### config.mk
export PLATFORM = ihp-sg13g2
export DESIGN_NAME = norz_phase_sequencer
export DESIGN_NICKNAME = d
export VERILOG_FILES = /design/src/rtl/norz_seq_pkg.sv /design/src/rtl/norz_xpt_counter.sv /design/src/rtl/norz_phase_sequencer.sv
export SDC_FILE = /design/constraint.sdc
export NUM_CORES = 1
export LEC_CHECK = 0
export BUFFER_PORTS_ARGS = -buffer_cell sg13g2_buf_4
export CAP_MARGIN = 0
export CORE_ASPECT_RATIO = 1.2
export CORE_UTILIZATION = 50
export CTS_BUF_LIST = sg13g2_buf_4
export DETAILED_ROUTE_END_ITERATION = 10
export PLACE_DENSITY = 0.77
export SLEW_MARGIN = 20
export SYNTH_ARGS = -nofsm -noshare
export SYNTH_HDL_FRONTEND = slang
export SYNTH_HIERARCHICAL = 1
export SYNTH_SLANG_ARGS = --single-unit
### constraint.sdc
create_clock -name clk -period 1.6 [get_ports clk]
set_clock_uncertainty 0.05 [all_clocks]
set_input_delay 0.32 -clock clk [delete_from_list [all_inputs] [get_ports clk]]
set_output_delay 0.32 -clock clk [all_outputs]
set_load 0.005 [all_outputs]
### src/rtl/norz_seq_pkg.sv
// Shared types and constants for the NORZ phase sequencer: state encoding,
// default parameter values and datapath widths.
package norz_seq_pkg;

  localparam int XPT_W    = 4;
  localparam int ITABLE_W = 8;
  localparam int RET_W    = 16;

  localparam logic [ITABLE_W-1:0] IRQ_OPCODE_DEF = 8'hFF;
  localparam logic [XPT_W-1:0]    XPT_LIMIT_DEF  = 4'hF;

  typedef enum logic [1:0] {
    FETCH = 2'd0,
    EXEC  = 2'd1,
    HALT  = 2'd2
  } seq_state_e;

endpackage

### src/rtl/norz_xpt_counter.sv
// Execution-phase counter with clear/increment/hold and a separately
// registered complement so the decoder sees glitch-free true/inverse pairs.
module norz_xpt_counter
  import norz_seq_pkg::*;
#(
  parameter logic [XPT_W-1:0] LIMIT = XPT_LIMIT_DEF
) (
  input  logic             clk,
  input  logic             notReset,
  input  logic             clr,
  input  logic             inc,
  output logic [XPT_W-1:0] xpt,
  output logic [XPT_W-1:0] not_xpt,
  output logic             at_limit
);

  logic [XPT_W-1:0] xpt_reg;
  logic [XPT_W-1:0] xpt_next;

  always_comb begin
    xpt_next = xpt_reg;
    if (clr) begin
      xpt_next = '0;
    end else if (inc) begin
      xpt_next = xpt_reg + XPT_W'(1);
    end
  end

  always_ff @(posedge clk) begin
    if (!notReset) begin
      xpt_reg <= '0;
    end else begin
      xpt_reg <= xpt_next;
    end
  end

  // Each complement bit is its own flop, loaded from the inverted next value.
  genvar gi;
  generate
    for (gi = 0; gi < XPT_W; gi++) begin : g_not_xpt
      logic not_bit_reg;
      always_ff @(posedge clk) begin
        if (!notReset) begin
          not_bit_reg <= 1'b1;
        end else begin
          not_bit_reg <= ~xpt_next[gi];
        end
      end
      assign not_xpt[gi] = not_bit_reg;
    end
  endgenerate

  assign xpt      = xpt_reg;
  assign at_limit = (xpt_reg == LIMIT);

endmodule

### src/rtl/norz_phase_sequencer.sv
// Sequencer for the NORZ decoder tree: fetch/execute/halt control, instruction
// latch, interrupt injection, phase-overrun detection and retire counting.
module norz_phase_sequencer
  import norz_seq_pkg::*;
#(
  parameter logic [ITABLE_W-1:0] IRQ_OPCODE = IRQ_OPCODE_DEF,
  parameter logic [XPT_W-1:0]    XPT_LIMIT  = XPT_LIMIT_DEF
) (
  input  logic                clk,
  input  logic                notReset,
  input  logic                mem_ready,
  input  logic [ITABLE_W-1:0] opcode_in,
  input  logic                irq_req,
  input  logic                irq_en,
  input  logic                PR_Reset_XPT,
  input  logic                P2_Set_CM1,
  input  logic                P2_Reset_ITABLE,
  input  logic                Pa_Ophd,
  input  logic                PC_R0,
  input  logic                PC_R1,
  input  logic                PC_R2,
  input  logic                PC_W0,
  input  logic                PC_W1,
  input  logic                PC_W2,
  output logic                enable,
  output logic [XPT_W-1:0]    XPT,
  output logic [XPT_W-1:0]    notXPT,
  output logic [ITABLE_W-1:0] ITABLE,
  output logic [ITABLE_W-1:0] notITABLE,
  output logic                CM1,
  output logic                irq_ack,
  output logic                fault,
  output logic [RET_W-1:0]    retired
);

  seq_state_e          state_reg, state_next;
  logic [ITABLE_W-1:0] itable_reg, itable_next;
  logic [ITABLE_W-1:0] not_itable_reg;
  logic                irq_ack_reg, irq_ack_next;
  logic                fault_reg, fault_next;
  logic [RET_W-1:0]    retired_reg, retired_next;
  logic                xpt_clr, xpt_inc, xpt_at_limit;
  logic                bus_cycle, stall;

  norz_xpt_counter #(.LIMIT(XPT_LIMIT)) u_xpt (
    .clk      (clk),
    .notReset (notReset),
    .clr      (xpt_clr),
    .inc      (xpt_inc),
    .xpt      (XPT),
    .not_xpt  (notXPT),
    .at_limit (xpt_at_limit)
  );

  assign bus_cycle = PC_R0 | PC_R1 | PC_R2 | PC_W0 | PC_W1 | PC_W2;
  assign stall     = bus_cycle & ~mem_ready;

  always_comb begin
    state_next   = state_reg;
    itable_next  = itable_reg;
    irq_ack_next = 1'b0;
    fault_next   = fault_reg;
    retired_next = retired_reg;
    xpt_clr      = 1'b0;
    xpt_inc      = 1'b0;
    case (state_reg)
      FETCH: begin
        if (mem_ready) begin
          xpt_clr    = 1'b1;
          state_next = EXEC;
          if (irq_req && irq_en) begin
            itable_next  = IRQ_OPCODE;
            irq_ack_next = 1'b1;
          end else begin
            itable_next = opcode_in;
          end
        end
      end
      EXEC: begin
        // A stalled bus cycle freezes everything, housekeeping strobes included.
        if (!stall) begin
          if (Pa_Ophd) begin
            retired_next = retired_reg + RET_W'(1);
          end
          if (PR_Reset_XPT) begin
            xpt_clr = 1'b1;
            if (P2_Set_CM1) begin
              state_next = FETCH;
            end
            if (P2_Reset_ITABLE) begin
              itable_next = '0;
            end
          end else if (xpt_at_limit) begin
            fault_next = 1'b1;
            state_next = HALT;
          end else begin
            xpt_inc = 1'b1;
          end
        end
      end
      HALT: begin
        state_next = HALT;
      end
      default: begin
        state_next = FETCH;
      end
    endcase
  end

  always_ff @(posedge clk) begin
    if (!notReset) begin
      state_reg      <= FETCH;
      itable_reg     <= '0;
      not_itable_reg <= '1;
      irq_ack_reg    <= 1'b0;
      fault_reg      <= 1'b0;
      retired_reg    <= '0;
    end else begin
      state_reg      <= state_next;
      itable_reg     <= itable_next;
      not_itable_reg <= ~itable_next;
      irq_ack_reg    <= irq_ack_next;
      fault_reg      <= fault_next;
      retired_reg    <= retired_next;
    end
  end

  assign enable    = (state_reg == EXEC);
  assign CM1       = (state_reg == FETCH);
  assign ITABLE    = itable_reg;
  assign notITABLE = not_itable_reg;
  assign irq_ack   = irq_ack_reg;
  assign fault     = fault_reg;
  assign retired   = retired_reg;

endmodule

---- Yosys cells after proc, flatten, opt, wreduce, memory -nomap -nowiden ----
Cells that the tools add are included.
cells by class
  $add $sub $neg .......................... 2
  equal/unequal tests ..................... 7
  mux-type cells .......................... 23
  bitwise logic cells ..................... 14
  reductions and logical operators ........ 6
operator list
  cell                                                   number
  two-way mux 8 bit                                      5
  adder 16 x 1 -> 16 bit, second input constant          1
  one-hot mux 8 bit (2 select lines)                     1
  two-way mux 2 bit                                      5
  two-way mux 1 bit                                      8
  two-way mux 4 bit                                      2
  inverter 8 bit                                         1
  AND reduction 4 bit                                    2
  inverter 1 bit                                         7
  one-hot mux 2 bit (3 select lines)                     1
  AND reduction 3 bit                                    2
  bitwise OR 1 bit                                       5
  adder 4 x 1 -> 4 bit, second input constant            1
  == test 4 bit, second input constant                   1
  inequality test 2 bit, second input constant           2
  inequality test 3 x 2 -> 1 bit, second input constant  1
  inequality test 3 bit, second input constant           1
  == test 2 x 1 -> 1 bit, second input constant          1
  == test 2 bit, second input constant                   1
  logical NOT 2 bit                                      1
  one-hot mux 1 bit (2 select lines)                     1
  bitwise AND 1 bit                                      1
  logical AND 1 bit                                      1
word-level totals
  register bits ........................... 44
  bits of input ports ..................... 23
  output and inout bits ................... 44
  word-level logic and storage cells ...... 63

---- Depth between registers and ports, before layout ----
Gate-level depths: netlist (run 1).
  depth after elaboration ................. 11
  gate-level depth with buffers ........... 8
  mapped depth without buffers ............ 7

---- Hierarchy ----
The synthesis (run 1) kept the hierarchy.
modules (own cells, without submodules)
  module                times used  cells each  area an instance (µm²)  sequential area each (µm²)
  norz_phase_sequencer  1           206         3555.9                  1763.6
  norz_xpt_counter      1           31          607.8                   391.9

---- Worst setup path before layout (run 1) ----
Ideal clock, no wire load.
  path kind ............................... input port to flip-flop
  start ................................... input PC_W0
  end ..................................... register u_xpt.g_not_xpt[3].not_bit_reg
  setup time .............................. 0.123 ns
  data arrival time ....................... 1.352 ns
  data required time ...................... 1.427 ns
  slack ................................... 0.074 ns
  stages on the path ...................... 7
  buffers on the path ..................... 1
  cells stage by stage .................... nor4_2 > a21oi_2 > buf_8 > nor4_1 > nand4_1 > xor2_1 > nand2b_1
between the ends
  word-level cells in the longest chain between the ends .. 9
  elaborated cells between the ends (all ways) .. 11
  those cells by class .................... mux (6); bitwise (5)
RTL lines
  item                           line                        RTL
  start: declaration             norz_phase_sequencer.sv:22  input logic PC_W0,
  bitwise OR 1 bit (3 in a row)  norz_phase_sequencer.sv:55  assign bus_cycle = PC_R0 | PC_R1 | PC_R2 | PC_W0 | PC_W1 | PC_W2;
  bitwise AND 1 bit              norz_phase_sequencer.sv:56  assign stall = bus_cycle & ~mem_ready;
  two-way mux 1 bit              norz_phase_sequencer.sv:81  if (!stall) begin
  two-way mux 1 bit              norz_phase_sequencer.sv:66  case (state_reg)
  net xpt_inc                    norz_phase_sequencer.sv:42  logic xpt_clr, xpt_inc, xpt_at_limit;
  two-way mux 4 bit              norz_xpt_counter.sv:24      end else if (inc) begin
  two-way mux 4 bit              norz_xpt_counter.sv:22      if (clr) begin
  inverter 1 bit                 norz_xpt_counter.sv:46      not_bit_reg <= ~xpt_next[gi];
  end signal: assignment         norz_xpt_counter.sv:46
  end: declaration               norz_xpt_counter.sv:41      logic not_bit_reg;
The timed path passes the listed nets, and every way through them passes these cells.
A chain may end at the register's enable or synchronous reset.

---- Worst setup path after layout (run 1) ----
  start ................................... register state_reg[1]
  end ..................................... output enable
between the ends
  word-level cells in the longest chain between the ends .. 1
RTL lines
  item                      line                         RTL
  start: declaration        norz_phase_sequencer.sv:36   seq_state_e state_reg, state_next;
  start signal: assignment  norz_phase_sequencer.sv:119  state_reg <= state_next;
  == test 2 x 1 -> 1 bit    norz_phase_sequencer.sv:128  assign enable = (state_reg == EXEC);
  end: declaration          norz_phase_sequencer.sv:25   output logic enable,
No other way between the ends.

==> results of run 1 <==
[power groups by stage]
| stage | sequential [W] | clock (W) | combinational (W) |
|---|---|---|---|
| after floorplan | 0.00152 | 0 | 0.0000840 |
| after global placement | 0.00152 | 0 | 0.000172 |
| final | 0.00150 | 0.000462 | 0.000175 |
| after global routing | 0.00151 | 0.000520 | 0.000194 |
| after CTS | 0.00150 | 0.000480 | 0.000175 |
| after detailed placement | 0.00152 | 0 | 0.000174 |
[layout by cell type (no fill, tap or decap), drive strengths merged, types with 2 or more instances in the layout]
master	netlist	routed
and4	7	7
xor2	4	4
nor4	11	11
buf	15	92
mux2	15	15
and2	23	23
nor3	6	6
tiehi	2	44
o21ai	9	9
a22oi	8	8
inv	6	10
nor2b	2	2
nand4	6	6
nand2	26	26
and3	2	2
nand2b	13	13
nor2	22	22
dfrbpq	44	44
a21oi	6	6
nand3	8	8
[synth_stat cells]
master,instances
and3_1,2
xor2_1,4
nand2_2,1
buf_2,2
nand2_1,25
a22oi_1,8
buf_1,6
nand3_1,8
nand2b_1,12
a21oi_2,2
and4_2,2
a21o_1,1
nor3_1,6
nor4_1,8
nor4_2,3
tiehi,2
or3_2,1
mux2_1,15
and4_1,5
buf_4,4
o21ai_1,9
inv_1,5
and2_1,23
nor2b_1,2
nand4_1,6
buf_8,3
nor2_1,22
nand2b_2,1
inv_2,1
dfrbpq_1,44
a21oi_1,4
[final cells by class]
class	count	area, µm²
tie	44	319
multi-input combinational	170	1770
clock buffer	9	131
sequential	44	2160
clock inverter	4	21.8
timing repair buffer	83	1080
inverter	6	34.5
fill	417	2650
[critical path: stages, from the launching register on]
cell and delay, ns:
dfrbpq_1 0.20, nand2b_2 0.20, inv_2 0.08, buf_1 0.13, buf_4 0.12
[per-stage QoR]
step	instance area (µm²)	hold WS, ns	setup WS, ns
after global placement	5360	0.233	0.132
after detailed placement	5360	0.238	0.104
after CTS	5510	0.227	0.255
after floorplan	4470	0.214	0.0745
final	5510	0.233	0.264
after global routing	5510	0.228	0.177
[per-layer routing]
layer   vias up  global-route usage (%)  share of wire, %
Metal4        2                       0               1.2
Metal2      771                    19.2                59
Metal1     1046                       -                 -
Metal3       26                    9.61                40
Metal5        -                       0             0.064
[logic make-up (layout without fill, tap and decap cells)]
logic type | Yosys count | count (layout) | share of synthesized area, %
other | 2 | 44 | 0.349
xor gates and xnor gates | 4 | 4 | 1.39
buffers and inverters | 21 | 102 | 5.40
and+or+nand+nor | 127 | 127 | 28.6
muxes | 15 | 15 | 6.54
AOI/OAI and AO/OA | 24 | 24 | 5.92
DFF | 44 | 44 | 51.8
[how the worst max path moves through the flow]
stage / start / end / depth (start not counted)
5_1_grt: state_reg[1]$_SDFFE_PN0P_ / enable / 4
6_report: state_reg[1]$_SDFFE_PN0P_ / enable / 4
3_3_place_gp: PC_W0 / u_xpt/g_not_xpt[3].not_bit_reg$_SDFF_PN1_ / 8
2_1_floorplan: PC_W0 / u_xpt/g_not_xpt[3].not_bit_reg$_SDFF_PN1_ / 7
4_1_cts: state_reg[1]$_SDFFE_PN0P_ / enable / 4
3_5_place_dp: PC_W0 / retired[3]$_SDFFE_PN0P_ / 7
==> impl_metrics.ini, run 1 <==
[routing]
wl_metal3_um = 3110
drtPass1Iterations = 4
drc_errors = 0
drtIter0Drc = 112
wirelength_um = 7780
metal2Wirelength_um = 4580
post_drt_wl_per_cell_um = 21.6
final_antenna_net_count = 0
drt-vias-per-instance = 5.13
vias = 1845
wl_metal4_um = 91

[power_and_ir_drop]
powerDensity_nw_per_um2 = 389
swShare_pct = 16.2
seqPwrFrac_pct = 70.3
leakage_nw = 198
p_int_w = 0.00179
pwr-share-clk_pct = 21.6
p_sw_w = 0.000348
combinationalPowerShare_pct = 8.2
irDropWorstVdd_mv = 3.88
power_w = 0.00214

[cts]
clock_latency_ns = 0.23
clk_pin_slew_ns = 0.05
cts_buffers = 9
holdBufCountCts = 0
cts-root-buf = buf_4
tritoncts = done
postCtsSetupBuffers = 0
cts.sink_count = 44
cts_resized = 0
clock_tree.buffer_depth = 2
htreeDepth = 3

[sta]
min_period_ns = 1.34
final.setup.tns_ns = 0
drv_fanout = 0
hold_violations = 0
max_freq_mhz = 748
rsz0062_at_grt = false
finalMaxSlewViolations = 0
slew-limit-headroom_pct = 91.1
finalSetupViolations = 0
tightest_slew_ns = 0.223
post-route-period-util_pct = 83.5

[place]
dpl.hpwl_um = 6260
place_inst = 347
portBuffers = 66
place_congestion = 0.531

[cells_and_area]
final_cells = 360
fin_nets = 381
drive_above_1_share_pct = 23.9
largest_reg_flops = 16
utilization_pct = 67.5
diodes = 0
area_delta_synth_final_pct = 32.4

[critical_path]
crit_fanout = 8
crit_type = reg2out
required_ns = 1.23
critical_path_arrival_ns = 0.97
r2r_end = u_xpt/g_not_xpt[3].not_bit_reg$_SDFF_PN1_
r2r_cells = 6
endpoint_kind = primary output
r2r_setup_slack_ns = 0.34
cp-start-kind = flop
rr_startpoint = state_reg[1]$_SDFFE_PN0P_

[floorplanning]
die-height_um = 135
die_area_um2 = 16000
tap_cells = 0
core_area_um2 = 8160
start_util_pct = 51.0
dieWidth_um = 118
placementRows = 26
io_pins = 67

[global_routing]
grt_first_pass_wirelength_um = 12000
grt_start_max_net_pins = 9
grt.overflow.total = 0
grt_pass1_vias = 1833
antenna_found_initial = 0
globalRouteTotalUtil_pct = 6.88

[logic_synthesis]
ys_ff_latch = 44
synth_area_um2 = 4160
synth.top_cell.area_share_pct = 51.8
avgSynthCellArea_um2 = 17.6
synth_warnings = 4
synth_top_area_cell = dfrbpq_1
syn_inst = 237
ys_seq_area_share_pct = 51.8
synth_area_leaders = dfrbpq_1 (52%), mux2_1 (6.5%), and2_1 (5.0%), nand2_1 (4.4%), nor2_1 (3.8%)
ys_types = 31

[hold_path]
hold_path_class = in2reg
min_from = mem_ready
whs_endpoint = irq_ack$_SDFF_PN0_
holdPathStages = 3

[flow_run]
max_cap_viol_count = 0

[run_status]
status = finished, final reports clean
No activity file was read; power rests on OpenSTA's default activity.
==> run 2, diff against run 1 <==
- clock period: 1.6 -> 1.25 ns (I/O delays scaled with it)
==> run 2 against run 1 <==
Net effect: sequential power up 29%; register-to-register slack got worse by 0.24 ns; final area rose by 2.4%; combinational power is 33% higher; power is 28% higher; global-route usage up 0.28 points; clock power up 24%; largest power group unchanged; highest routed layer is now Metal4.
==> impl_metrics.ini, run 2 (same netlist as run 1, synthesis figures left out) <==
[sta]
finalSetupViolations = 0
fin_ws_ns = 0.0816
slew-limit-headroom_pct = 91.5
tightest_slew_ns = 0.214
rsz0062_at_grt = false
drv_fanout = 0
min_period_ns = 1.17
hold_ws_ns = 0.151
hold_violations = 0
post-route-period-util_pct = 93.5
finalMaxSlewViolations = 0
max_freq_mhz = 856

[critical_path]
crit_type = reg2out
worst-path-buf-inv = 3
required_ns = 0.95
endpoint_kind = primary output
critical_path.cell_chain = nand2b_2, inv_2, buf_1, buf_4
crit_family = buffers and inverters
crit_fanout = 6
cp_slowest_cell = dfrbpq_1
slowest_delay_ns = 0.20
critical_path_arrival_ns = 0.87
cp-start-kind = flop

[floorplanning]
start_util_pct = 51.0
placementRows = 26
die_area_um2 = 16000
tap_cells = 0
dieWidth_um = 118
die-height_um = 135
core_area_um2 = 8160
io_pins = 67

[cts]
cts.sink_count = 44
clk_pin_slew_ns = 0.04
clock_tree.buffer_depth = 2
cts_buffers = 9
tritoncts = done
htreeDepth = 3
cts-root-buf = buf_4
clock_latency_ns = 0.22

[global_routing]
grt_start_max_net_pins = 9
globalRouteTotalUtil_pct = 7.16
metal4_usage_pct = 0
grtUsagemetal2_pct = 19.8
metal3_usage_pct = 10.2
grt.overflow.total = 0
grt_first_pass_wirelength_um = 12600
grt_pass1_vias = 1970
antenna_found_initial = 0
top_usage_layer = Metal2

[cells_and_area]
utilization_pct = 69.2
drive_above_1_share_pct = 24.4
layout_commonest_cell = buf_4
nFillCells = 405
largest_reg_flops = 16
layout_common_cells = buf_4 (76), dfrbpq_1 (44), tiehi (44), buf_1 (26), nand2_1 (25)
area_delta_synth_final_pct = 35.6
fin_nets = 394
diodes = 0

[routing]
vias = 1937
final_antenna_net_count = 0
drc_errors = 0
drtIter0Drc = 121
post_drt_wl_per_cell_um = 21.2
drtPass1Iterations = 4
wirelength_um = 7900
drt-vias-per-instance = 5.19

[flow_run]
max_cap_viol_count = 0

[run_status]
status = finished, final reports clean

[power_and_ir_drop]
powerDensity_nw_per_um2 = 484
leakage_nw = 192
irDropWorstVdd_mv = 4.63
power_w = 0.00273

[place]
dpl.hpwl_um = 6530
place_congestion = 0.528
dp_slack_ns = -0.101
portBuffers = 66

[hold_path]
hold_path_class = in2reg
## run 2: cell count changes in the layout (fill, tap and decap cells not counted), sizes merged
cell and change:
buf +13
## run 2: final cells by class
type                            count  area, µm²  area share [%]
Clock buffer                        9        131            2.31
Clock inverter                      4       21.8           0.386
Inverter                            6       34.5           0.611
Multi-Input combinational cell    170       1780            31.5
Sequential cell                    44       2160            38.2
Tie cell                           44        319            5.66
Timing Repair Buffer               96       1200            21.3
## run 2: path summary, 6_finish.rpt
check | from | endpoint | slack [ns] | cells after the start
max | state_reg[1]$_SDFFE_PN0P_ | enable | 0.08 | 4
min | irq_req | irq_ack$_SDFF_PN0_ | 0.15 | 3
max reg2reg | retired[9]$_SDFFE_PN0P_ | retired[15]$_SDFFE_PN0P_ | 0.10 | 4
min reg2reg | state_reg[1]$_SDFFE_PN0P_ | state_reg[0]$_SDFFE_PN0P_ | 0.25 | 1
## run 2: worst min-delay path, cell delays in order
cell,delay (ns)
buf_4,0.06
nand2_1,0.05
nor3_1,0.04
## run 2: repair_timing
item / CTS / global route
hold buffers: 0 / 0
gates resized for setup: 0 / 1
setup buffers: 0 / 0
setup endpoints to repair: 0 / 1
## run 2: through the flow
step	cells	setup TNS [ns]	area [µm²]
3_3_place_gp	360	-0.375	5490
4_1_cts	373	0	5640
2_1_floorplan	279	-0.219	4480
6_report	373	0	5640
5_1_grt	373	0	5640
3_5_place_dp	360	-0.936	5490
## run 2: routing by layer
layer | wire, µm | vias up
Metal1 | - | 1080
Metal2 | 4500 | 823
Metal3 | 3230 | 34
Metal4 | 163 | 0
Metal5 | 0 | -
## run 2: report_power, final
group | switching (W) | internal (W)
Clock | 0.000299 | 0.000274
Combinational | 0.000115 | 0.000117
Sequential | 0.0000152 | 0.00191
Total | 0.000429 | 0.00230
==> run 3, diff against run 2 <==
- SETUP_SLACK_MARGIN: default -> 0.2
==> run 3 against run 2 <==
Net effect: register-to-register slack gained 0.02 ns; critical path type is now reg2reg; combinational power grew 35%; sequential share of layout area shrank 3.5 points; largest cell class unchanged; critical path depth grew 1; clock-buffer cell count is the same.
==> impl_metrics.ini, run 3 (same netlist as run 1, synthesis figures left out) <==
[sta]
rsz0062_at_grt = true
tightest_slew_ns = 0.203
hold_ws_ns = 0.151
slew-limit-headroom_pct = 91.9
hold_violations = 0
finalMaxSlewViolations = 0
finalSetupViolations = 0
min_period_ns = 1.13
max_freq_mhz = 889
drv_fanout = 0
post-route-period-util_pct = 90.0

[critical_path]
cp-start-kind = flop
crit_type = reg2reg
critical_path_arrival_ns = 1.19
endpoint_kind = flop
required_ns = 1.32
rr_startpoint = retired[6]$_SDFFE_PN0P_
r2r_cells = 5
cp-endpoint = retired[15]$_SDFFE_PN0P_
r2r_end = retired[15]$_SDFFE_PN0P_
crit_fanout = 4
r2r_setup_slack_ns = 0.12
critPathLaunch = retired[6]$_SDFFE_PN0P_

[power_and_ir_drop]
combinationalPowerShare_pct = 11.0
pwr-share-clk_pct = 21.2
swShare_pct = 16.9
powerDensity_nw_per_um2 = 454
leakage_nw = 175
p_int_w = 0.00236
p_sw_w = 0.000481
irDropWorstVdd_mv = 4.62
seqPwrFrac_pct = 67.8

[floorplanning]
dieWidth_um = 118
die-height_um = 135
core_area_um2 = 8160
tap_cells = 0
die_area_um2 = 16000
placementRows = 26
start_util_pct = 51.0
io_pins = 67

[routing]
wl_metal3_um = 3380
metal2Wirelength_um = 5410
drt-vias-per-instance = 5.23
vias = 2080
wl_metal4_um = 230
drc_errors = 0
post_drt_wl_per_cell_um = 22.7
drtPass1Iterations = 4
final_antenna_net_count = 0
wirelength_um = 9020
drtIter0Drc = 121

[global_routing]
grt_pass1_vias = 2121
globalRouteTotalUtil_pct = 7.83
metal4_usage_pct = 0
antenna_found_initial = 0
grt_start_max_net_pins = 9
grt.overflow.total = 0
top_usage_layer = Metal2
metal3_usage_pct = 10.5
grt_first_pass_wirelength_um = 13700
grtUsagemetal2_pct = 22.5

[place]
portBuffers = 66
place_congestion = 0.516
dpl.hpwl_um = 6550

[cts]
tritoncts = done
clock_latency_ns = 0.23
clk_pin_slew_ns = 0.05
cts.sink_count = 44
htreeDepth = 3
cts_buffers = 9
cts-root-buf = buf_4
clock_tree.buffer_depth = 2

[cells_and_area]
diodes = 0
area_delta_synth_final_pct = 50.3
largest_reg_flops = 16
fin_nets = 419
utilization_pct = 76.7
layout_commonest_cell = buf_4
layout_common_cells = buf_4 (78), tiehi (44), dfrbpq_1 (37), buf_1 (32), nand2_1 (24)
drive_above_1_share_pct = 33.2

[run_status]
status = finished, final reports clean

[hold_path]
hold_path_class = in2reg

[flow_run]
max_cap_viol_count = 0
==> run 3: cell types whose count changed in the layout (fill, tap and decap cells not counted), moves of 6 or more <==
cell	before	now
dfrbpq_2	0	7
buf_1	26	32
buf_8	1	9
nor4_2	4	10
nor4_1	7	1
dfrbpq_1	44	37
==> run 3: what timing repair did <==
| action | 4_1_cts | 5_1_grt |
|---|---|---|
| setup endpoints to repair | 31 | 27 |
| gates resized for setup | 37 | 17 |
| hold buffers | 0 | 0 |
| setup buffers | 11 | 12 |
| pin swaps | 14 | 20 |
==> run 3: worst min path at each step <==
stage / from / to / slack, ns / cells past startpoint
after floorplan: state_reg[1]$_SDFFE_PN0P_ / state_reg[0]$_SDFFE_PN0P_ / 0.21 / 1
after global placement: fault$_SDFFE_PN0P_ / fault$_SDFFE_PN0P_ / 0.24 / 2
after detailed placement: state_reg[1]$_SDFFE_PN0P_ / state_reg[0]$_SDFFE_PN0P_ / 0.24 / 1
after CTS: irq_req / irq_ack$_SDFF_PN0_ / 0.14 / 3
after global routing: irq_req / irq_ack$_SDFF_PN0_ / 0.13 / 3
final: irq_req / irq_ack$_SDFF_PN0_ / 0.15 / 3
==> run 3: worst max-delay path, cell delays in order, from the launching register on <==
cell	delay, ns
dfrbpq_2	0.20
and4_2	0.20
nand2_2	0.10
buf_4	0.11
nor4_2	0.15
mux2_1	0.19
==> run 3: through the flow <==
step	power, W	worst slack (ns)	instances	cell area (µm²)	TNS [ns]
finish	0.00284	0.125	398	6260	0
detailed placement	0.00218	-0.108	362	5510	-1.60
CTS	0.00283	0.124	386	6060	0
floorplan	0.00206	-0.0765	279	4490	-0.186
global route	0.00294	0.0756	398	6260	0
global placement	0.00218	-0.0875	362	5510	-1.23
==> run 3: per-layer routing <==
layer   vias to the layer above  part of all wire (%)
Metal5                        -                     0
Metal4                        0                   2.5
Metal3                       35                    37
Metal2                      913                    60
Metal1                     1132                     -
==> run 3: area by class of cell <==
type,instances,area (µm²)
fillers,330,1900
clock buffers,9,131
tie cells,44,319
clock inverters,4,21.8
repair buffers,121,1690
multi-input cells,170,1890
inverters,6,38.1
flip-flops and latches,44,2170
==> run 3: power groups by stage <==
stage / sequential [W] / clock [W] / combinational (W)
3_5_place_dp: 0.00195 / 0 / 0.000235
5_1_grt: 0.00193 / 0.000677 / 0.000339
2_1_floorplan: 0.00195 / 0 / 0.000110
4_1_cts: 0.00193 / 0.000617 / 0.000289
3_3_place_gp: 0.00195 / 0 / 0.000231
6_report: 0.00193 / 0.000602 / 0.000313
